Note: the PDK is modified. The flow below ran on IHP SG13G2 with a modified .lib file, in which the cells' delays, pin capacitances and power were randomly rescaled. The results are therefore not those of the original IHP SG13G2. The other PDK files (.lef, .gds, wire RC) are unchanged.

[config.mk]
export PLATFORM = ihp-sg13g2
export DESIGN_NAME = rb_rr_arbiter
export DESIGN_NICKNAME = d
export VERILOG_FILES = /design/src/rtl/rb_rr_arbiter.sv
export SDC_FILE = /design/constraint.sdc
export NUM_CORES = 1
export LEC_CHECK = 0
export BUFFER_PORTS_ARGS = -buffer_cell sg13g2_buf_2
export CAP_MARGIN = 0
export CORE_ASPECT_RATIO = 1.1
export CORE_UTILIZATION = 51
export CTS_BUF_LIST = sg13g2_buf_16
export CTS_CLUSTER_DIAMETER = 200
export DETAILED_ROUTE_END_ITERATION = 10
export LIB_FILES = /design/modified/sg13g2_stdcell_typ_1p20V_25C.lib
export PLACE_DENSITY = 0.82
export SETUP_SLACK_MARGIN = 0.5
export SYNTH_ARGS = -nofsm -noshare
export SYNTH_HDL_FRONTEND = slang
export SYNTH_SLANG_ARGS = --single-unit
[constraint.sdc]
create_clock -name clk -period 1.6 [get_ports clk]
set_clock_uncertainty 0.1 [all_clocks]
set_input_delay 0 -clock clk [delete_from_list [all_inputs] [get_ports clk]]
set_output_delay 0 -clock clk [all_outputs]
set_load 0.02 [all_outputs]
[src/rtl/rb_rr_arbiter.sv]
// Round-robin burst arbiter: shares one valid/ready sink among N ring-buffer outputs,
// holding each grant for up to a configurable number of handshakes.
module rb_rr_arbiter #(
  parameter int N         = 4,
  parameter int DW        = 8,
  parameter int MAX_BURST = 16,
  parameter int BW        = $clog2(MAX_BURST + 1)
) (
  input  logic            clk,
  input  logic            rst,
  input  logic [BW-1:0]   cfg_burst,
  input  logic [N-1:0]    req_valid,
  input  logic [N*DW-1:0] req_data,
  output logic [N-1:0]    req_ready,
  output logic            o_valid,
  output logic [DW-1:0]   o_data,
  input  logic            o_ready,
  output logic [N-1:0]    grant_oh,
  output logic            busy
);

  localparam int PW = $clog2(N);
  localparam int SW = PW + 1;
  localparam logic [BW-1:0] MAXB = BW'(MAX_BURST);

  typedef enum logic {IDLE = 1'b0, GRANT = 1'b1} state_t;

  state_t        r_state, w_state_nxt;
  logic [PW-1:0] r_ptr, w_ptr_nxt;
  logic [PW-1:0] r_gidx, w_gidx_nxt;
  logic [PW-1:0] w_pick;
  logic [N-1:0]  r_grant_oh, w_grant_nxt;
  logic [BW-1:0] r_cnt, w_cnt_nxt;
  logic [BW-1:0] r_lim, w_lim_nxt;
  logic [BW-1:0] w_eff;
  logic [SW-1:0] w_scan;
  logic          w_any;
  logic          w_gvalid;
  logic          w_beat;
  logic          w_last;

  always_comb begin
    w_eff = cfg_burst;
    if (cfg_burst == '0 || cfg_burst > MAXB) w_eff = MAXB;
  end

  // Rotating priority scan: first valid requester at or after r_ptr, modulo N.
  always_comb begin
    w_any  = 1'b0;
    w_pick = '0;
    w_scan = '0;
    for (int unsigned k = 0; k < N; k++) begin
      w_scan = {1'b0, r_ptr} + SW'(k);
      if (w_scan >= SW'(N)) w_scan = w_scan - SW'(N);
      if (!w_any && req_valid[w_scan[PW-1:0]]) begin
        w_any  = 1'b1;
        w_pick = w_scan[PW-1:0];
      end
    end
  end

  // Datapath is pure muxing; req_ready depends only on o_ready, never on req_valid.
  always_comb begin
    w_gvalid  = req_valid[r_gidx];
    o_valid   = 1'b0;
    o_data    = '0;
    req_ready = '0;
    if (r_state == GRANT && !rst) begin
      o_valid   = w_gvalid;
      o_data    = req_data[r_gidx*DW +: DW];
      req_ready = o_ready ? r_grant_oh : '0;
    end
  end

  assign w_beat = o_valid & o_ready;
  assign w_last = w_beat && ((r_cnt + 1'b1) == r_lim);

  always_comb begin
    w_state_nxt = r_state;
    w_ptr_nxt   = r_ptr;
    w_gidx_nxt  = r_gidx;
    w_grant_nxt = r_grant_oh;
    w_cnt_nxt   = r_cnt;
    w_lim_nxt   = r_lim;
    unique case (r_state)
      IDLE: begin
        if (w_any) begin
          w_state_nxt = GRANT;
          w_gidx_nxt  = w_pick;
          w_grant_nxt = {{(N-1){1'b0}}, 1'b1} << w_pick;
          w_cnt_nxt   = '0;
          w_lim_nxt   = w_eff;
        end
      end
      GRANT: begin
        if (w_last || !w_gvalid) begin
          w_state_nxt = IDLE;
          w_grant_nxt = '0;
          w_cnt_nxt   = '0;
          w_ptr_nxt   = (r_gidx == PW'(N - 1)) ? '0 : r_gidx + 1'b1;
        end else if (w_beat) begin
          w_cnt_nxt = r_cnt + 1'b1;
        end
      end
      default: w_state_nxt = IDLE;
    endcase
  end

  always_ff @(posedge clk) begin
    if (rst) begin
      r_state    <= IDLE;
      r_ptr      <= '0;
      r_gidx     <= '0;
      r_grant_oh <= '0;
      r_cnt      <= '0;
      r_lim      <= '0;
    end else begin
      r_state    <= w_state_nxt;
      r_ptr      <= w_ptr_nxt;
      r_gidx     <= w_gidx_nxt;
      r_grant_oh <= w_grant_nxt;
      r_cnt      <= w_cnt_nxt;
      r_lim      <= w_lim_nxt;
    end
  end

  assign grant_oh = r_grant_oh;
  assign busy     = (r_state == GRANT) && !rst;

endmodule

[ihp-sg13g2_excerpts/config.mk]
# Excerpt of ihp-sg13g2/config.mk
# A value set with ?= is a default, which the design's own settings replace.
export DONT_USE_CELLS += \
sg13g2_lgcp_1 \
sg13g2_sighold \
sg13g2_slgcp_1 \
sg13g2_dfrbp_2
export MIN_ROUTING_LAYER    ?= Metal2
export MAX_ROUTING_LAYER    ?= Metal5
[ihp-sg13g2_excerpts/tech.lef]
# Excerpt of ihp-sg13g2/lef/sg13g2_tech.lef
LAYER Metal1
  TYPE ROUTING ;
  DIRECTION HORIZONTAL ;
  PITCH 0.42 ;
  WIDTH 0.16 ;
END Metal1
LAYER Metal2
  TYPE ROUTING ;
  DIRECTION VERTICAL ;
  PITCH 0.48 ;
  WIDTH 0.20 ;
END Metal2
LAYER Metal3
  TYPE ROUTING ;
  DIRECTION HORIZONTAL ;
  PITCH 0.42 ;
  WIDTH 0.20 ;
END Metal3
LAYER Metal4
  TYPE ROUTING ;
  DIRECTION VERTICAL ;
  PITCH 0.48 ;
  WIDTH 0.20 ;
END Metal4
LAYER Metal5
  TYPE ROUTING ;
  DIRECTION HORIZONTAL ;
  PITCH 0.42 ;
  WIDTH 0.20 ;
END Metal5
# Excerpt of ihp-sg13g2/lef/sg13g2_stdcell.lef
SITE CoreSite
  CLASS CORE ;
  SIZE 0.48 BY 3.78 ;
END CoreSite
[ihp-sg13g2_excerpts/setRC.tcl]
# Excerpt of ihp-sg13g2/setRC.tcl
# Resistance in kohm and capacitance in pF, per um of wire. Final timing uses extracted values instead.
set_layer_rc -layer Metal2 -resistance 2.53519E-03 -capacitance 1.69121E-04
set_layer_rc -layer Metal3 -resistance 1.54329E-03 -capacitance 1.82832E-04
set_layer_rc -layer Metal4 -resistance 6.31424E-04 -capacitance 1.66454E-04
set_layer_rc -layer Metal5 -resistance 6.84051E-04 -capacitance 8.57431E-05
set_wire_rc -signal -resistance 2.07259E-03 -capacitance 1.73072E-04
set_wire_rc -clock -resistance 2.48603E-03 -capacitance 1.44812E-04
[ihp-sg13g2_excerpts/modified/cells.lib]
/* Modified .lib (not the original IHP SG13G2 values) */
/* Excerpt of the modified library that the flow read. Cells: for some kinds of gate, the type with
   the most total area after synthesis of the first run. It also covers part of the worst setup path
   after layout of the first run. Some of that path's arcs have their delay table, with only the
   index points near the path's slews and loads. Of an arc's conditions, only those that set its
   delay on the path are kept. Further tables are examples, with their first few index points only.
   Other cells, attributes and tables are omitted. */
/* /design/modified/sg13g2_stdcell_typ_1p20V_25C.lib (modified) */
library (sg13g2_stdcell_typ_1p20V_25C) {
  delay_model : table_lookup;
  capacitive_load_unit (1,pf);
  leakage_power_unit : "1pW";
  time_unit : "1ns";
  voltage_unit : "1V";
  nom_voltage : 1.2;
  power_lut_template (POWER_7x7ds1) {
    variable_1 : input_transition_time;
    variable_2 : total_output_net_capacitance;
  }
  lu_table_template (TIMING_DELAY_7x7ds1) {
    variable_1 : input_net_transition;
    variable_2 : total_output_net_capacitance;
  }
  power_lut_template (passive_POWER_7x1ds1) {
    variable_1 : input_transition_time;
  }
  cell (sg13g2_a21o_1) {
    area : 12.7008;
    pin (X) {
      direction : "output";
      function : "((A1*A2)+B1)";
      timing () {
        related_pin : "A1";
        timing_sense : positive_unate;
        timing_type : combinational;
        when : "!B1";
        cell_fall (TIMING_DELAY_7x7ds1) {
          index_1 ("0.0186, 0.0966");
          index_2 ("0.001, 0.0234");
          values ( \
            "0.107677, 0.182134", \
            "0.142639, 0.217889" \
          );
        }
      }
    }
    pin (A1) {
      direction : "input";
      capacitance : 0.00279911;
    }
    pin (A2) {
      direction : "input";
      capacitance : 0.00289156;
    }
    pin (B1) {
      direction : "input";
      capacitance : 0.00271058;
    }
  }
  cell (sg13g2_a21oi_1) {
    area : 9.072;
    cell_leakage_power : 69.831;
    pin (Y) {
      direction : "output";
      function : "!((A1*A2)+B1)";
    }
    pin (A1) {
      direction : "input";
      capacitance : 0.00310434;
    }
    pin (A2) {
      direction : "input";
      capacitance : 0.00314097;
    }
    pin (B1) {
      direction : "input";
      capacitance : 0.00296464;
    }
  }
  cell (sg13g2_a21oi_2) {
    area : 14.5152;
    pin (Y) {
      direction : "output";
      function : "!((A1*A2)+B1)";
      timing () {
        related_pin : "B1";
        timing_sense : negative_unate;
        timing_type : combinational;
        when : "(A1 * !A2)";
        cell_fall (TIMING_DELAY_7x7ds1) {
          index_1 ("0.0186, 0.0966, 0.174");
          index_2 ("0.001, 0.0468");
          values ( \
            "0.0234475, 0.0864745", \
            "0.046171, 0.140386", \
            "0.0582589, 0.180627" \
          );
        }
      }
    }
    pin (A1) {
      direction : "input";
      capacitance : 0.00598743;
    }
    pin (A2) {
      direction : "input";
      capacitance : 0.00626269;
    }
    pin (B1) {
      direction : "input";
      capacitance : 0.00580931;
    }
  }
  cell (sg13g2_and2_1) {
    area : 9.072;
    cell_leakage_power : 111.464;
    pin (X) {
      direction : "output";
      function : "(A*B)";
      internal_power () {
        related_pin : "B";
        rise_power (POWER_7x7ds1) {
          index_1 ("0.0186, 0.0966, 0.174");
          index_2 ("0.001, 0.0234, 0.039");
          values ( \
            "0.0068338, 0.00718577, 0.00718783", \
            "0.0066182, 0.00693328, 0.00701752", \
            "0.00657892, 0.00684157, 0.00687197" \
          );
        }
      }
    }
    pin (A) {
      direction : "input";
      capacitance : 0.00249171;
    }
    pin (B) {
      direction : "input";
      capacitance : 0.0024854;
    }
  }
  cell (sg13g2_and2_2) {
    area : 10.8864;
    pin (X) {
      direction : "output";
      function : "(A*B)";
      timing () {
        related_pin : "A";
        timing_sense : positive_unate;
        timing_type : combinational;
        cell_rise (TIMING_DELAY_7x7ds1) {
          index_1 ("0.0186, 0.0966");
          index_2 ("0.001, 0.0468");
          values ( \
            "0.0943928, 0.183893", \
            "0.136208, 0.226677" \
          );
        }
      }
    }
    pin (A) {
      direction : "input";
      capacitance : 0.00248787;
    }
    pin (B) {
      direction : "input";
      capacitance : 0.00250216;
    }
  }
  cell (sg13g2_and4_1) {
    area : 14.5152;
    pin (X) {
      direction : "output";
      function : "(A*B*C*D)";
      timing () {
        related_pin : "D";
        timing_sense : positive_unate;
        timing_type : combinational;
        cell_rise (TIMING_DELAY_7x7ds1) {
          index_1 ("0.0186, 0.0966, 0.174");
          index_2 ("0.001, 0.0234");
          values ( \
            "0.160619, 0.255892", \
            "0.192762, 0.288475", \
            "0.216369, 0.313285" \
          );
        }
      }
    }
    pin (A) {
      direction : "input";
      capacitance : 0.00232237;
    }
    pin (B) {
      direction : "input";
      capacitance : 0.00244587;
    }
    pin (C) {
      direction : "input";
      capacitance : 0.00244137;
    }
    pin (D) {
      direction : "input";
      capacitance : 0.00244917;
    }
  }
  cell (sg13g2_buf_16) {
    area : 45.36;
    cell_leakage_power : 1260.7;
    pin (X) {
      direction : "output";
      function : "A";
    }
    pin (A) {
      direction : "input";
      capacitance : 0.0163679;
    }
  }
  cell (sg13g2_buf_2) {
    area : 9.072;
    pin (X) {
      direction : "output";
      function : "A";
      timing () {
        related_pin : "A";
        timing_sense : positive_unate;
        timing_type : combinational;
        cell_rise (TIMING_DELAY_7x7ds1) {
          index_1 ("0.0966, 0.174");
          index_2 ("0.001, 0.0468, 0.078");
          values ( \
            "0.0991189, 0.174606, 0.220946", \
            "0.124797, 0.201855, 0.248266" \
          );
        }
      }
    }
    pin (A) {
      direction : "input";
      capacitance : 0.00251449;
    }
  }
  cell (sg13g2_dfrbpq_1) {
    area : 48.9888;
    cell_leakage_power : 398.202;
    pin (Q) {
      direction : "output";
      function : "IQ";
    }
    pin (CLK) {
      direction : "input";
      capacitance : 0.00268659;
      internal_power () {
        rise_power (passive_POWER_7x1ds1) {
          index_1 ("0.0186, 0.0966");
          values ( \
            "0.00916884, 0.00884821" \
          );
        }
      }
    }
    pin (D) {
      direction : "input";
      capacitance : 0.00137703;
    }
    pin (RESET_B) {
      direction : "input";
      capacitance : 0.00493406;
    }
    ff (IQ,IQN) {
      clear : "RESET_B'";
      clocked_on : "CLK";
      next_state : "D";
    }
  }
  cell (sg13g2_dfrbpq_2) {
    area : 50.8032;
    pin (Q) {
      direction : "output";
      function : "IQ";
      timing () {
        related_pin : "CLK";
        timing_sense : non_unate;
        timing_type : rising_edge;
        cell_rise (TIMING_DELAY_7x7ds1) {
          index_1 ("0.0186, 0.0966, 0.174");
          index_2 ("0.001, 0.0468");
          values ( \
            "0.169154, 0.241637", \
            "0.207078, 0.279553", \
            "0.233022, 0.305481" \
          );
        }
      }
    }
    pin (CLK) {
      direction : "input";
      capacitance : 0.00269569;
    }
    pin (D) {
      direction : "input";
      capacitance : 0.00138058;
    }
    pin (RESET_B) {
      direction : "input";
      capacitance : 0.0049768;
    }
    ff (IQ,IQN) {
      clear : "RESET_B'";
      clocked_on : "CLK";
      next_state : "D";
    }
  }
  cell (sg13g2_inv_1) {
    area : 5.4432;
    cell_leakage_power : 51.6626;
    pin (Y) {
      direction : "output";
      function : "!(A)";
      timing () {
        related_pin : "A";
        timing_sense : negative_unate;
        timing_type : combinational;
        cell_rise (TIMING_DELAY_7x7ds1) {
          index_1 ("0.0186, 0.0966");
          index_2 ("0.001, 0.0234");
          values ( \
            "0.0137783, 0.0568809", \
            "0.0266884, 0.0853439" \
          );
        }
      }
    }
    pin (A) {
      direction : "input";
      capacitance : 0.00352696;
    }
  }
  cell (sg13g2_mux4_1) {
    area : 38.1024;
    cell_leakage_power : 353.381;
    pin (X) {
      direction : "output";
      function : "(A0*(!S0*!S1))+(A1*(S0*!S1))+(A2*(!S0*S1))+(A3*(S0*S1))";
      timing () {
        related_pin : "A0";
        timing_sense : positive_unate;
        timing_type : combinational;
        cell_rise (TIMING_DELAY_7x7ds1) {
          index_1 ("0.0186, 0.0966");
          index_2 ("0.001, 0.0234");
          values ( \
            "0.151242, 0.238893", \
            "0.187491, 0.275289" \
          );
        }
      }
      internal_power () {
        related_pin : "S1";
        rise_power (POWER_7x7ds1) {
          index_1 ("0.0186, 0.0966, 0.174");
          index_2 ("0.001, 0.0234");
          values ( \
            "0.00669282, 0.0069621", \
            "0.00695688, 0.00728304", \
            "0.00720164, 0.00744833" \
          );
        }
      }
    }
    pin (A0) {
      direction : "input";
      capacitance : 0.00272675;
    }
    pin (A1) {
      direction : "input";
      capacitance : 0.00270455;
    }
    pin (A2) {
      direction : "input";
      capacitance : 0.00272543;
    }
    pin (A3) {
      direction : "input";
      capacitance : 0.00278595;
    }
    pin (S0) {
      direction : "input";
      capacitance : 0.0080838;
    }
    pin (S1) {
      direction : "input";
      capacitance : 0.00491769;
    }
  }
  cell (sg13g2_nand3b_1) {
    area : 12.7008;
    cell_leakage_power : 67.262;
    pin (Y) {
      direction : "output";
      function : "!(!A_N*B*C)";
      timing () {
        related_pin : "A_N";
        timing_sense : positive_unate;
        timing_type : combinational;
        cell_rise (TIMING_DELAY_7x7ds1) {
          index_1 ("0.0186, 0.0966");
          index_2 ("0.001, 0.0234");
          values ( \
            "0.0384355, 0.08365", \
            "0.0618429, 0.1075" \
          );
        }
      }
    }
    pin (A_N) {
      direction : "input";
      capacitance : 0.00302268;
    }
    pin (B) {
      direction : "input";
      capacitance : 0.0040434;
    }
    pin (C) {
      direction : "input";
      capacitance : 0.00406618;
    }
  }
  cell (sg13g2_nor2_1) {
    area : 7.2576;
    cell_leakage_power : 61.3634;
    pin (Y) {
      direction : "output";
      function : "!(A+B)";
      timing () {
        related_pin : "A";
        timing_sense : negative_unate;
        timing_type : combinational;
        cell_rise (TIMING_DELAY_7x7ds1) {
          index_1 ("0.0186, 0.0966");
          index_2 ("0.001, 0.0234, 0.039");
          values ( \
            "0.0343973, 0.141792, 0.215411", \
            "0.0538007, 0.167313, 0.241179" \
          );
        }
      }
    }
    pin (A) {
      direction : "input";
      capacitance : 0.00279743;
    }
    pin (B) {
      direction : "input";
      capacitance : 0.00268554;
    }
  }
  cell (sg13g2_o21ai_1) {
    area : 9.072;
    cell_leakage_power : 96.2464;
    pin (Y) {
      direction : "output";
      function : "!((A1+A2)*B1)";
      timing () {
        related_pin : "A2";
        timing_sense : negative_unate;
        timing_type : combinational;
        cell_rise (TIMING_DELAY_7x7ds1) {
          index_1 ("0.0186, 0.0966");
          index_2 ("0.001, 0.0234");
          values ( \
            "0.0508809, 0.188237", \
            "0.0764707, 0.219233" \
          );
        }
      }
    }
    pin (A1) {
      direction : "input";
      capacitance : 0.00357384;
    }
    pin (A2) {
      direction : "input";
      capacitance : 0.00354104;
    }
    pin (B1) {
      direction : "input";
      capacitance : 0.00340221;
    }
  }
  cell (sg13g2_or3_1) {
    area : 12.7008;
    cell_leakage_power : 114.608;
    pin (X) {
      direction : "output";
      function : "(A+B+C)";
      timing () {
        related_pin : "A";
        timing_sense : positive_unate;
        timing_type : combinational;
        cell_rise (TIMING_DELAY_7x7ds1) {
          index_1 ("0.0186, 0.0966");
          index_2 ("0.001, 0.0234");
          values ( \
            "0.0477717, 0.0978258", \
            "0.0780271, 0.128373" \
          );
        }
      }
    }
    pin (A) {
      direction : "input";
      capacitance : 0.00350221;
    }
    pin (B) {
      direction : "input";
      capacitance : 0.0034123;
    }
    pin (C) {
      direction : "input";
      capacitance : 0.00324416;
    }
  }
  cell (sg13g2_tiehi) {
    area : 7.2576;
    cell_leakage_power : 59.8081;
    pin (L_HI) {
      direction : "output";
      function : "1";
    }
  }
  cell (sg13g2_xnor2_1) {
    area : 14.5152;
    cell_leakage_power : 192.819;
    pin (Y) {
      direction : "output";
      function : "!(A^B)";
      timing () {
        related_pin : "A";
        timing_sense : non_unate;
        timing_type : combinational;
        cell_rise (TIMING_DELAY_7x7ds1) {
          index_1 ("0.0186, 0.0966");
          index_2 ("0.001, 0.0234, 0.039");
          values ( \
            "0.041885, 0.14354, 0.212787", \
            "0.0630921, 0.168309, 0.237837" \
          );
        }
      }
    }
    pin (A) {
      direction : "input";
      capacitance : 0.00668993;
    }
    pin (B) {
      direction : "input";
      capacitance : 0.00605509;
    }
  }
}
The following results are with the modified .lib, not the original.
Cells and area after synthesis of the first run, for the excerpt's cell types
Cells by type: dfrbpq_1 (number 19, area 930.8 um2); mux4_1 (number 9, area 342.9 um2); and2_1 (number 19, area 172.4 um2); a21oi_1 (number 16, area 145.2 um2); nand3b_1 (number 10, area 127.0 um2); o21ai_1 (number 9, area 81.6 um2); xnor2_1 (number 5, area 72.6 um2); nor2_1 (number 9, area 65.3 um2); buf_16 (number 1, area 45.4 um2); a21o_1 (number 3, area 38.1 um2); or3_1 (number 3, area 38.1 um2); buf_2 (number 3, area 27.2 um2); inv_1 (number 5, area 27.2 um2); a21oi_2 (number 1, area 14.5 um2); and4_1 (number 1, area 14.5 um2); and2_2 (number 1, area 10.9 um2); tiehi (number 1, area 7.3 um2); other types (13) (number 45, area 431.8 um2); total (number 160, area 2592.8 um2).

Slew, load and delay along the final worst setup path of the first run
Extracted parasitics: loads include the wires, and delays are computed at the effective capacitance, not at the whole load.

Kind: register -> register. Launch clock arrival: 0.1393 ns.

Arcs: dfrbpq_2 (arc CLK->Q, transitions rise->rise, wire delay to the input 0.0000 ns, input slew 0.0215 ns, output load 0.0236 pF, cell delay 0.2062 ns, output arrival 0.3455 ns); and2_2 (arc A->X, transitions rise->rise, wire delay to the input 0.0003 ns, input slew 0.0603 ns, output load 0.0170 pF, cell delay 0.1480 ns, output arrival 0.4938 ns); and4_1 (arc D->X, transitions rise->rise, wire delay to the input 0.0002 ns, input slew 0.0593 ns, output load 0.0066 pF, cell delay 0.2014 ns, output arrival 0.6954 ns); a21oi_2 (arc B1->Y, transitions rise->fall, wire delay to the input 0.0000 ns, input slew 0.0591 ns, output load 0.0116 pF, cell delay 0.0536 ns, output arrival 0.7490 ns); o21ai_1 (arc A2->Y, transitions fall->rise, wire delay to the input 0.0001 ns, input slew 0.0651 ns, output load 0.0098 pF, cell delay 0.1214 ns, output arrival 0.8705 ns); buf_2 (arc A->X, transitions rise->rise, wire delay to the input 0.0001 ns, input slew 0.1160 ns, output load 0.0290 pF, cell delay 0.1517 ns, output arrival 1.0223 ns); o21ai_1 (arc A2->Y, transitions rise->fall, wire delay to the input 0.0003 ns, input slew 0.0745 ns, output load 0.0049 pF, cell delay 0.0642 ns, output arrival 1.0869 ns); a21o_1 (arc A1->X, transitions fall->fall, wire delay to the input 0.0000 ns, input slew 0.0442 ns, output load 0.0041 pF, cell delay 0.1294 ns, output arrival 1.2163 ns).

Arrival time: 1.2164 ns. Required time: 1.5206 ns. Setup slack: 0.3042 ns.

The following results are with the modified .lib, not the original.
==> results of run 1 <==
==> timing repair <==
item,4_1_cts,5_1_grt
resized for setup,11,14
endpoints found under the hold margin,5,0
pin swaps,10,9
setup buffers,15,6
setup endpoints to repair,25,25
hold buffers,5,0
==> Yosys cell counts <==
| cell type | instances | area, µm² |
|---|---|---|
| and2_1 | 19 | 172 |
| dfrbpq_1 | 19 | 931 |
| a21oi_1 | 16 | 145 |
| nand2_1 | 15 | 109 |
| nand3b_1 | 10 | 127 |
| mux4_1 | 9 | 343 |
| nor2_1 | 9 | 65.3 |
| o21ai_1 | 9 | 81.6 |
| inv_1 | 5 | 27.2 |
| nor3_1 | 5 | 45.4 |
| xnor2_1 | 5 | 72.6 |
| buf_1 | 4 | 29.0 |
| nand2b_1 | 4 | 36.3 |
| a21o_1 | 3 | 38.1 |
| buf_2 | 3 | 27.2 |
| nor4_1 | 3 | 32.7 |
| or3_1 | 3 | 38.1 |
| xor2_1 | 3 | 43.5 |
| mux2_1 | 2 | 36.3 |
| nand3_1 | 2 | 18.1 |
| nand4_1 | 2 | 21.8 |
| or2_1 | 2 | 18.1 |
| a21oi_2 | 1 | 14.5 |
| a221oi_1 | 1 | 14.5 |
| and2_2 | 1 | 10.9 |
| and4_1 | 1 | 14.5 |
| buf_16 | 1 | 45.4 |
| buf_4 | 1 | 14.5 |
| nor2b_2 | 1 | 12.7 |
| tiehi | 1 | 7.26 |
==> state kept, by name, indices dropped and copies added, names as in the netlist <==
signal / flops
r_lim: 5
r_state: 1
r_cnt: 5
r_ptr: 2
r_gidx: 2
grant_oh: 4
==> cell type report <==
class / count / area [µm²]
clock buffer: 5 / 227
timing repair buffer: 98 / 925
clock inverter: 3 / 16.3
multi-input combinational: 126 / 1540
tie: 19 / 138
inverter: 5 / 27.2
sequential: 19 / 943
fill: 206 / 1040
==> placed cells by master (no fill, tap or decap), types with 2 or more instances in the layout <==
master / instances
dlygate4sd3_1: 5
tiehi: 19
o21ai_1: 9
inv_1: 8
nor2_1: 9
nor3_1: 5
or2_1: 2
nand3_1: 2
nand4_1: 2
dfrbpq_2: 7
buf_1: 22
buf_16: 5
buf_4: 2
xnor2_1: 5
a21oi_2: 6
nand2_1: 15
nand3b_1: 10
buf_8: 2
mux2_1: 2
dfrbpq_1: 12
nor4_1: 3
mux4_1: 9
buf_2: 67
a21oi_1: 11
and2_1: 17
nand2b_1: 4
xor2_1: 3
and2_2: 3
a21o_1: 3
or3_1: 3
==> worst reg2reg max path, stage delays in order, from the launching register on <==
cell and delay, ns:
dfrbpq_2 0.21, and2_2 0.15, and4_1 0.20, a21oi_2 0.05
o21ai_1 0.12, buf_2 0.15, o21ai_1 0.06, a21o_1 0.13
==> metrics by stage <==
stage	power [mW]	hold slack [ns]	instances	util [%]	setup slack (ns)
after floorplan	0.795	0.0138	178	-	0.374
after global routing	1.72	0.0226	275	78.6	0.255
after global placement	0.890	0.0951	241	66.7	0.184
final	1.66	0.0242	275	78.6	0.304
after CTS	1.64	0.0163	269	76.3	0.366
after detailed placement	0.895	0.0981	241	66.7	0.164
==> worst max-delay path by stage <==
| stage | end | slack, ns | cells past startpoint |
|---|---|---|---|
| after floorplan | r_cnt[2]$_SDFFE_PP0P_ | 0.37 | 8 |
| after global placement | r_cnt[0]$_SDFFE_PP0P_ | 0.18 | 7 |
| after detailed placement | r_cnt[0]$_SDFFE_PP0P_ | 0.16 | 7 |
| after CTS | r_cnt[1]$_SDFFE_PP0P_ | 0.37 | 7 |
| after global routing | r_cnt[1]$_SDFFE_PP0P_ | 0.26 | 7 |
| final | r_cnt[1]$_SDFFE_PP0P_ | 0.30 | 7 |
==> cell families (layout without fill, tap and decap cells) <==
kind of cell,count (synthesis),after routing,synth area share [%]
and+or+nand+nor,77,77,27.9
muxes,11,11,14.6
AOI/OAI and AO/OA,30,30,11.3
buffers and inverters,14,111,5.53
xor gates and xnor gates,8,8,4.48
DFF,19,19,35.9
other,1,19,0.280
==> where the power goes <==
part           switching, mW  internal (mW)  total, mW
registers             0.0218          0.573      0.595
clock network          0.160          0.547      0.707
logic                  0.162          0.196      0.358
==> layer usage <==
layer | vias to the layer above | track usage [%] | part of all wire, %
Metal1 | 803 | - | -
Metal2 | 686 | 20.5 | 50
Metal3 | 44 | 11.8 | 45
Metal4 | 0 | 0.343 | 4.4
Metal5 | - | 0 | 0
==> impl_metrics.py, run 1 <==
metrics = {
    "run_status": {
        "status": "completed",
    },
    "clocking": {
        "root_buffer": "buf_16",
        "cts_buffer_depth": 2,
        "clk_pin_slew_ns": 0.02,
        "cts-htree-levels": 2,
        "clk-insertion-delay-late_ns": 0.14,
        "cts_tree": "built",
        "numCtsBuffers": 5,
        "clock-sinks": 19,
    },
    "die": {
        "die_area_um2": 11300,
        "coreArea_um2": 4860,
        "die_y_um": 110,
        "io_pins": 62,
        "start_util_pct": 53.3,
        "nWellTaps": 0,
        "floorplan.rows": 19,
        "die_w_um": 103,
    },
    "hold_path": {
        "hold_depth": 4,
        "hold_start": "o_ready",
        "holdPathEnd": "r_cnt[1]$_SDFFE_PP0P_",
        "hold_path_class": "input port to flop",
    },
    "timing": {
        "drv_fanout": 0,
        "tns_ns": 0,
        "slew_violations": 0,
        "slew_headroom_pct": 89.5,
        "period_share_pct": 81.0,
        "finalCriticalPeriod_ns": 1.30,
        "fmax_mhz": 772,
        "worst_slew_pin_slew_ns": 0.264,
        "final-setup-viol-count": 0,
        "rsz0062_at_grt": "true",
        "hold_violations": 0,
    },
    "detailed_routing": {
        "firstDrtPassIters": 4,
        "drtIter0Drc": 76,
        "vias": 1533,
        "ant_nets": 0,
        "wl_metal3_um": 2890,
        "wl_per_cell_um": 23.2,
        "metal4WireLength_um": 279,
        "drc_errors": 0,
        "wl_metal2_um": 3220,
        "wirelength_um": 6390,
        "viasPerCell": 5.57,
    },
    "critical_path": {
        "crit_path_end_kind": "flop",
        "r2r_end": "r_cnt[1]$_SDFFE_PP0P_",
        "slowest_delay_ns": 0.21,
        "worstPathMaxFanout": 7,
        "critPathKind": "flop to flop",
        "r2r-start": "r_cnt[0]$_SDFFE_PP0P_",
        "cp.required_ns": 1.52,
        "cp.arrival_ns": 1.22,
        "cpMostUsedCell": "o21ai_1",
        "slowest_stage": "dfrbpq_2",
        "path_buf_inv": 1,
        "start_kind": "flop",
        "crit_family": "compound AO/OA/AOI/OAI gates",
        "path_cells": "and2_2, and4_1, a21oi_2, o21ai_1, buf_2, o21ai_1, a21o_1",
        "worst-r2r-setup-slack_ns": 0.30,
        "worst_r2r_path_depth": 7,
        "worstSetupStartpoint": "r_cnt[0]$_SDFFE_PP0P_",
    },
    "layout": {
        "n_antenna_cell": 0,
        "nets": 318,
        "fin_area_um2": 3820,
        "layout-drive-gt1-share_pct": 33.8,
        "areaGrowthSynthToFinish_pct": 47.3,
    },
    "global_route": {
        "antenna_found_initial": 0,
        "grt_pass1_vias": 1520,
        "grt_max_degree": 9,
        "grt_pass1_wl_um": 9800,
        "grt_overflow": 0,
        "track_usage_pct": 7.85,
    },
    "synth": {
        "netlist-cell-type-count": 30,
        "yosysWarningCount": 1,
        "synth_seq_cells": 19,
        "synth_cells": 160,
        "syn_area_um2": 2590,
        "synth-seq-area-share_pct": 35.9,
        "synth.avg_cell_area_um2": 16.2,
    },
    "place": {
        "placed_area_um2": 3240,
        "numPortBuffers": 61,
        "place_congestion": 0.521,
        "dpl.hpwl_um": 4700,
    },
    "power": {
        "ir_worst_vdd_mv": 3.89,
        "power.density_nw_per_um2": 435,
        "power.leakage_nw": 87.7,
    },
    "flow_run": {
        "drv_cap": 0,
    },
}
Note: power is estimated with default switching activity, not from simulation.
==> run 2: changes to the inputs <==
Clock period 1.6 ns to 1.2 ns, I/O delays scaled along.
The following results are with the modified .lib, not the original.
==> impl_metrics.py, run 2 (same netlist as run 1, synthesis figures left out) <==
metrics = {
    "timing": {
        "period_share_pct": 113,
        "final-setup-viol-count": 12,
        "slew_violations": 0,
        "hold_violations": 0,
        "fin_hold_ws_ns": 0.0164,
        "drv_fanout": 0,
        "tns_ns": -1.51,
        "fmax_mhz": 740,
        "slew_headroom_pct": 90.4,
        "final.setup.worst_slack_ns": -0.152,
        "worst_slew_pin_slew_ns": 0.240,
        "rsz0062_at_grt": "true",
        "finalCriticalPeriod_ns": 1.35,
    },
    "layout": {
        "final_common_cell": "buf_2",
        "multi_input_area_um2": 1630,
        "layout-drive-gt1-share_pct": 42.0,
        "n_antenna_cell": 0,
        "final_cell_count_no_fill": 283,
        "final_util_pct": 88.7,
        "mostFrequentLayoutCells": "buf_2 (53), buf_1 (25), buf_8 (22)",
        "nets": 326,
        "fill_cells": 131,
        "fin_area_um2": 4310,
        "areaGrowthSynthToFinish_pct": 66.3,
        "seq_area_um2": 942,
    },
    "global_route": {
        "metal3_usage_pct": 12.6,
        "use_metal2_pct": 32.2,
        "grt_max_degree": 9,
        "grt_pass1_vias": 1778,
        "grt_overflow": 0,
        "busiest_layer": "Metal2",
        "grt_use_metal4_pct": 0.773,
        "grt_pass1_wl_um": 13200,
        "antenna_found_initial": 0,
        "track_usage_pct": 10.7,
    },
    "place": {
        "pre_cts_slack_ns": -0.0744,
        "numPortBuffers": 61,
        "dp_cells": 258,
        "placed_area_um2": 3440,
        "place_congestion": 0.514,
        "dpl.hpwl_um": 5250,
    },
    "critical_path": {
        "crit_family": "compound AO/OA/AOI/OAI gates",
        "crit_path_end_kind": "flop",
        "worst-r2r-setup-slack_ns": -0.15,
        "cp.required_ns": 1.12,
        "slowest_delay_ns": 0.22,
        "r2r-start": "r_cnt[0]$_SDFFE_PP0P_",
        "slowest_stage": "dfrbpq_2",
        "cp.arrival_ns": 1.27,
        "start_kind": "flop",
        "critPathKind": "flop to flop",
        "path_cells": "and2_2, and4_1, a21oi_2, o21ai_1, buf_2, o21ai_1, a21o_1",
        "worst_r2r_path_depth": 7,
        "worstPathMaxFanout": 5,
        "cpMostUsedCell": "o21ai_1",
        "r2r_end": "r_cnt[2]$_SDFFE_PP0P_",
        "path_buf_inv": 1,
    },
    "die": {
        "coreArea_um2": 4860,
        "floorplan.rows": 19,
        "io_pins": 62,
        "die_area_um2": 11300,
        "die_y_um": 110,
        "start_util_pct": 53.3,
        "die_w_um": 103,
        "nWellTaps": 0,
    },
    "hold_path": {
        "holdPathEnd": "r_lim[0]$_SDFFE_PP0P_",
        "hold_depth": 3,
        "hold_path_class": "input port to flop",
        "hold_start": "cfg_burst[4]",
    },
    "clocking": {
        "cts-htree-levels": 2,
        "cts_buffer_depth": 2,
        "cts_tree": "built",
        "numCtsBuffers": 5,
        "clk-insertion-delay-late_ns": 0.14,
        "root_buffer": "buf_16",
        "clk_pin_slew_ns": 0.02,
        "clock-sinks": 19,
    },
    "detailed_routing": {
        "firstDrtPassIters": 4,
        "drc_errors": 0,
        "viasPerCell": 6.47,
        "wirelength_um": 8800,
        "wl_per_cell_um": 31.1,
        "drtIter0Drc": 216,
        "vias": 1832,
        "ant_nets": 0,
    },
    "power": {
        "power.leakage_nw": 78.2,
        "power_mw": 2.41,
        "ir_worst_vdd_mv": 5.36,
        "power.density_nw_per_um2": 558,
    },
    "flow_run": {
        "drv_cap": 0,
    },
    "run_status": {
        "status": "finished with violations",
        "violations": "negative setup slack",
    },
}
## run 2: cell types whose count changed in the layout (fill, tap and decap cells not counted), moves of 3 or more
cell	change
a21oi_1	-4
a21oi_2	+4
and2_1	-10
and2_2	+10
buf_1	+3
buf_2	-14
buf_8	+20
dlygate4sd2_1	+3
dlygate4sd3_1	-4
nor4_1	-3
nor4_2	+3
## run 2: worst max-delay path by stage
stage,start,to,slack (ns),cells after the start
after floorplan,r_cnt[0]$_SDFFE_PP0P_,r_cnt[2]$_SDFFE_PP0P_,-0.03,8
after global placement,r_cnt[1]$_SDFFE_PP0P_,r_cnt[3]$_SDFFE_PP0P_,-0.002,7
after detailed placement,r_cnt[1]$_SDFFE_PP0P_,r_cnt[1]$_SDFFE_PP0P_,-0.07,7
after CTS,r_cnt[0]$_SDFFE_PP0P_,r_cnt[1]$_SDFFE_PP0P_,-0.07,7
after global routing,r_cnt[0]$_SDFFE_PP0P_,r_cnt[2]$_SDFFE_PP0P_,-0.22,7
final,r_cnt[0]$_SDFFE_PP0P_,r_cnt[2]$_SDFFE_PP0P_,-0.15,7
## run 2: final cells by class
type | instances | area share (%)
multi-input cells | 126 | 37.8
clock buffers | 5 | 5.26
repair buffers | 106 | 30.9
tie cells | 19 | 3.20
clock inverters | 3 | 0.379
inverters | 5 | 0.631
flip-flops and latches | 19 | 21.8
## run 2: routing by layer
layer | part of all wire (%) | up-vias | wire length (µm)
Metal1 | - | 818 | -
Metal2 | 55 | 855 | 4800
Metal3 | 34 | 157 | 2990
Metal4 | 11 | 2 | 1010
Metal5 | 0.080 | - | 7
## run 2: where the power goes
| part | switching (mW) | total (mW) | internal, mW |
|---|---|---|---|
| clock | 0.231 | 0.960 | 0.729 |
| sequential | 0.0273 | 0.792 | 0.764 |
| combinational | 0.277 | 0.656 | 0.379 |
## run 2: what timing repair did
item / CTS / global route
setup buffers: 9 / 4
hold endpoints to repair: 5 / 0
gates resized for setup: 44 / 14
pin swaps: 22 / 18
hold buffers: 4 / 0
setup endpoints to repair: 33 / 33
## run 2: worst min-delay path, cell delays in order
cell,delay (ns)
buf_2,0.10
nand3b_1,0.06
a21oi_1,0.06
==> run 3: changes to the inputs <==
Settings changed: TNS_END_PERCENT set to 5.
The following results are with the modified .lib, not the original.
==> impl_metrics.py, run 3 (same netlist as run 1, synthesis figures left out) <==
metrics = {
    "clocking": {
        "cts-htree-levels": 2,
        "clock-sinks": 19,
        "root_buffer": "buf_16",
        "cts_buffer_depth": 2,
        "numCtsBuffers": 5,
        "cts_hold_buf": 1,
        "cts_tree": "built",
        "clk_pin_slew_ns": 0.02,
        "clk-insertion-delay-late_ns": 0.14,
    },
    "layout": {
        "layout-drive-gt1-share_pct": 33.6,
        "n_antenna_cell": 0,
        "mostFrequentLayoutCells": "buf_2 (62), buf_1 (32), tiehi (19)",
        "final_common_cell": "buf_2",
        "final_cell_count_no_fill": 286,
        "nets": 329,
        "final_util_pct": 83.6,
        "seq_area_um2": 940,
        "fill_cells": 166,
        "areaGrowthSynthToFinish_pct": 56.7,
        "multi_input_area_um2": 1540,
    },
    "detailed_routing": {
        "wl_metal3_um": 3080,
        "firstDrtPassIters": 4,
        "viasPerCell": 5.81,
        "wl_metal2_um": 4130,
        "wl_per_cell_um": 26.5,
        "metal4WireLength_um": 326,
        "wirelength_um": 7570,
        "vias": 1661,
        "routed.top_layer": "Metal5",
        "drtIter0Drc": 98,
        "drc_errors": 0,
        "ant_nets": 0,
    },
    "timing": {
        "fin_hold_ws_ns": -0.0328,
        "fmax_mhz": 719,
        "rsz0062_at_grt": "true",
        "final-setup-viol-count": 11,
        "drv_fanout": 0,
        "finalCriticalPeriod_ns": 1.39,
        "tns_ns": -1.28,
        "period_share_pct": 116,
        "hold_violations": 3,
        "worst_slew_pin_slew_ns": 0.229,
        "slew_violations": 0,
        "final.setup.worst_slack_ns": -0.191,
        "slew_headroom_pct": 90.9,
    },
    "global_route": {
        "grt_pass1_wl_um": 10700,
        "grt_pass1_vias": 1588,
        "grt_overflow": 0,
        "antenna_found_initial": 0,
        "track_usage_pct": 8.46,
        "grt_max_degree": 9,
    },
    "place": {
        "place_congestion": 0.527,
        "dpl.hpwl_um": 5240,
        "numPortBuffers": 61,
        "dp_cells": 271,
    },
    "critical_path": {
        "crit_end": "grant_oh[1]$_SDFFE_PP0P_",
        "worstPathMaxFanout": 4,
        "r2r-start": "r_lim[4]$_SDFFE_PP0P_",
        "worst-r2r-setup-slack_ns": -0.19,
        "worst_r2r_path_depth": 8,
        "crit_path_end_kind": "flop",
        "cp.required_ns": 1.11,
        "critPathKind": "flop to flop",
        "cp.arrival_ns": 1.30,
        "start_kind": "flop",
        "r2r_end": "grant_oh[1]$_SDFFE_PP0P_",
        "worstSetupStartpoint": "r_lim[4]$_SDFFE_PP0P_",
    },
    "die": {
        "start_util_pct": 53.3,
        "die_y_um": 110,
        "nWellTaps": 0,
        "die_w_um": 103,
        "die_area_um2": 11300,
        "coreArea_um2": 4860,
        "io_pins": 62,
        "floorplan.rows": 19,
    },
    "power": {
        "power.density_nw_per_um2": 559,
        "ir_worst_vdd_mv": 9.98,
        "power.leakage_nw": 84.2,
    },
    "hold_path": {
        "hold_path_class": "input port to flop",
    },
    "run_status": {
        "violations": "negative hold slack, negative setup slack",
        "status": "finished with violations",
    },
    "flow_run": {
        "drv_cap": 0,
    },
}
run 3: changes by cell type in the layout (fill, tap and decap cells not counted), moves of 3 or more:
cell / change
nor4_2: -3
and2_1: +9
buf_1: +7
nor4_1: +3
buf_2: +9
and2_2: -9
dlygate4sd2_1: -3
buf_8: -11
a21oi_1: +5
a21oi_2: -5
run 3: what timing repair did:
| action | in CTS | in global routing |
|---|---|---|
| hold endpoints to repair | 5 | 3 |
| setup endpoints to repair | 33 | 33 |
| pin swaps | 16 | 11 |
| setup buffers | 4 | 2 |
| gates resized for setup | 22 | 15 |
run 3: per-layer routing:
metal / track usage [%] / vias up
Metal5: 0 / -
Metal4: 0.386 / 4
Metal3: 12.0 / 60
Metal2: 22.9 / 773
Metal1: - / 824
run 3: final cells by class:
| class | instances | area share, % |
|---|---|---|
| multi-input combinational | 126 | 37.9 |
| clock inverter | 3 | 0.402 |
| timing repair buffer | 109 | 28.9 |
| inverter | 5 | 0.670 |
| tie | 19 | 3.39 |
| clock buffer | 5 | 5.58 |
| sequential | 19 | 23.1 |
run 3: how the worst min path moves through the flow:
stage                 startpoint               endpoint  slack [ns]  cells after the start
CTS                 cfg_burst[1]  r_lim[1]$_SDFFE_PP0P_       -0.04                      3
detailed placement  cfg_burst[0]  r_lim[0]$_SDFFE_PP0P_        0.10                      3
finish              cfg_burst[2]  r_lim[2]$_SDFFE_PP0P_       -0.03                      3
global placement    cfg_burst[1]  r_lim[1]$_SDFFE_PP0P_         0.1                      3
floorplan           cfg_burst[0]  r_lim[0]$_SDFFE_PP0P_        0.01                      2
global route        cfg_burst[3]  r_lim[3]$_SDFFE_PP0P_       -0.03                      3
run 3: worst max-delay path, stage by stage (launching register included):
cell and delay, ns:
dfrbpq_1 0.22, xnor2_1 0.14, xnor2_1 0.10, nand4_1 0.13
buf_1 0.11, o21ai_1 0.18, buf_2 0.16, nand3b_1 0.06
a21oi_1 0.07
run 3: stage by stage:
stage	area, µm²	total power, mW	setup WS (ns)
6_report	4060	2.27	-0.191
5_1_grt	4060	2.36	-0.257
4_1_cts	3920	2.24	-0.0945
3_5_place_dp	3490	1.23	-0.105
3_3_place_gp	3490	1.22	-0.0707
2_1_floorplan	2730	1.06	-0.0263
run 3: report_power, final:
group	internal (mW)	total (mW)	switching, mW
clock	0.729	0.940	0.211
sequential	0.763	0.788	0.0247
combinational	0.302	0.544	0.242
total	1.79	2.27	0.478
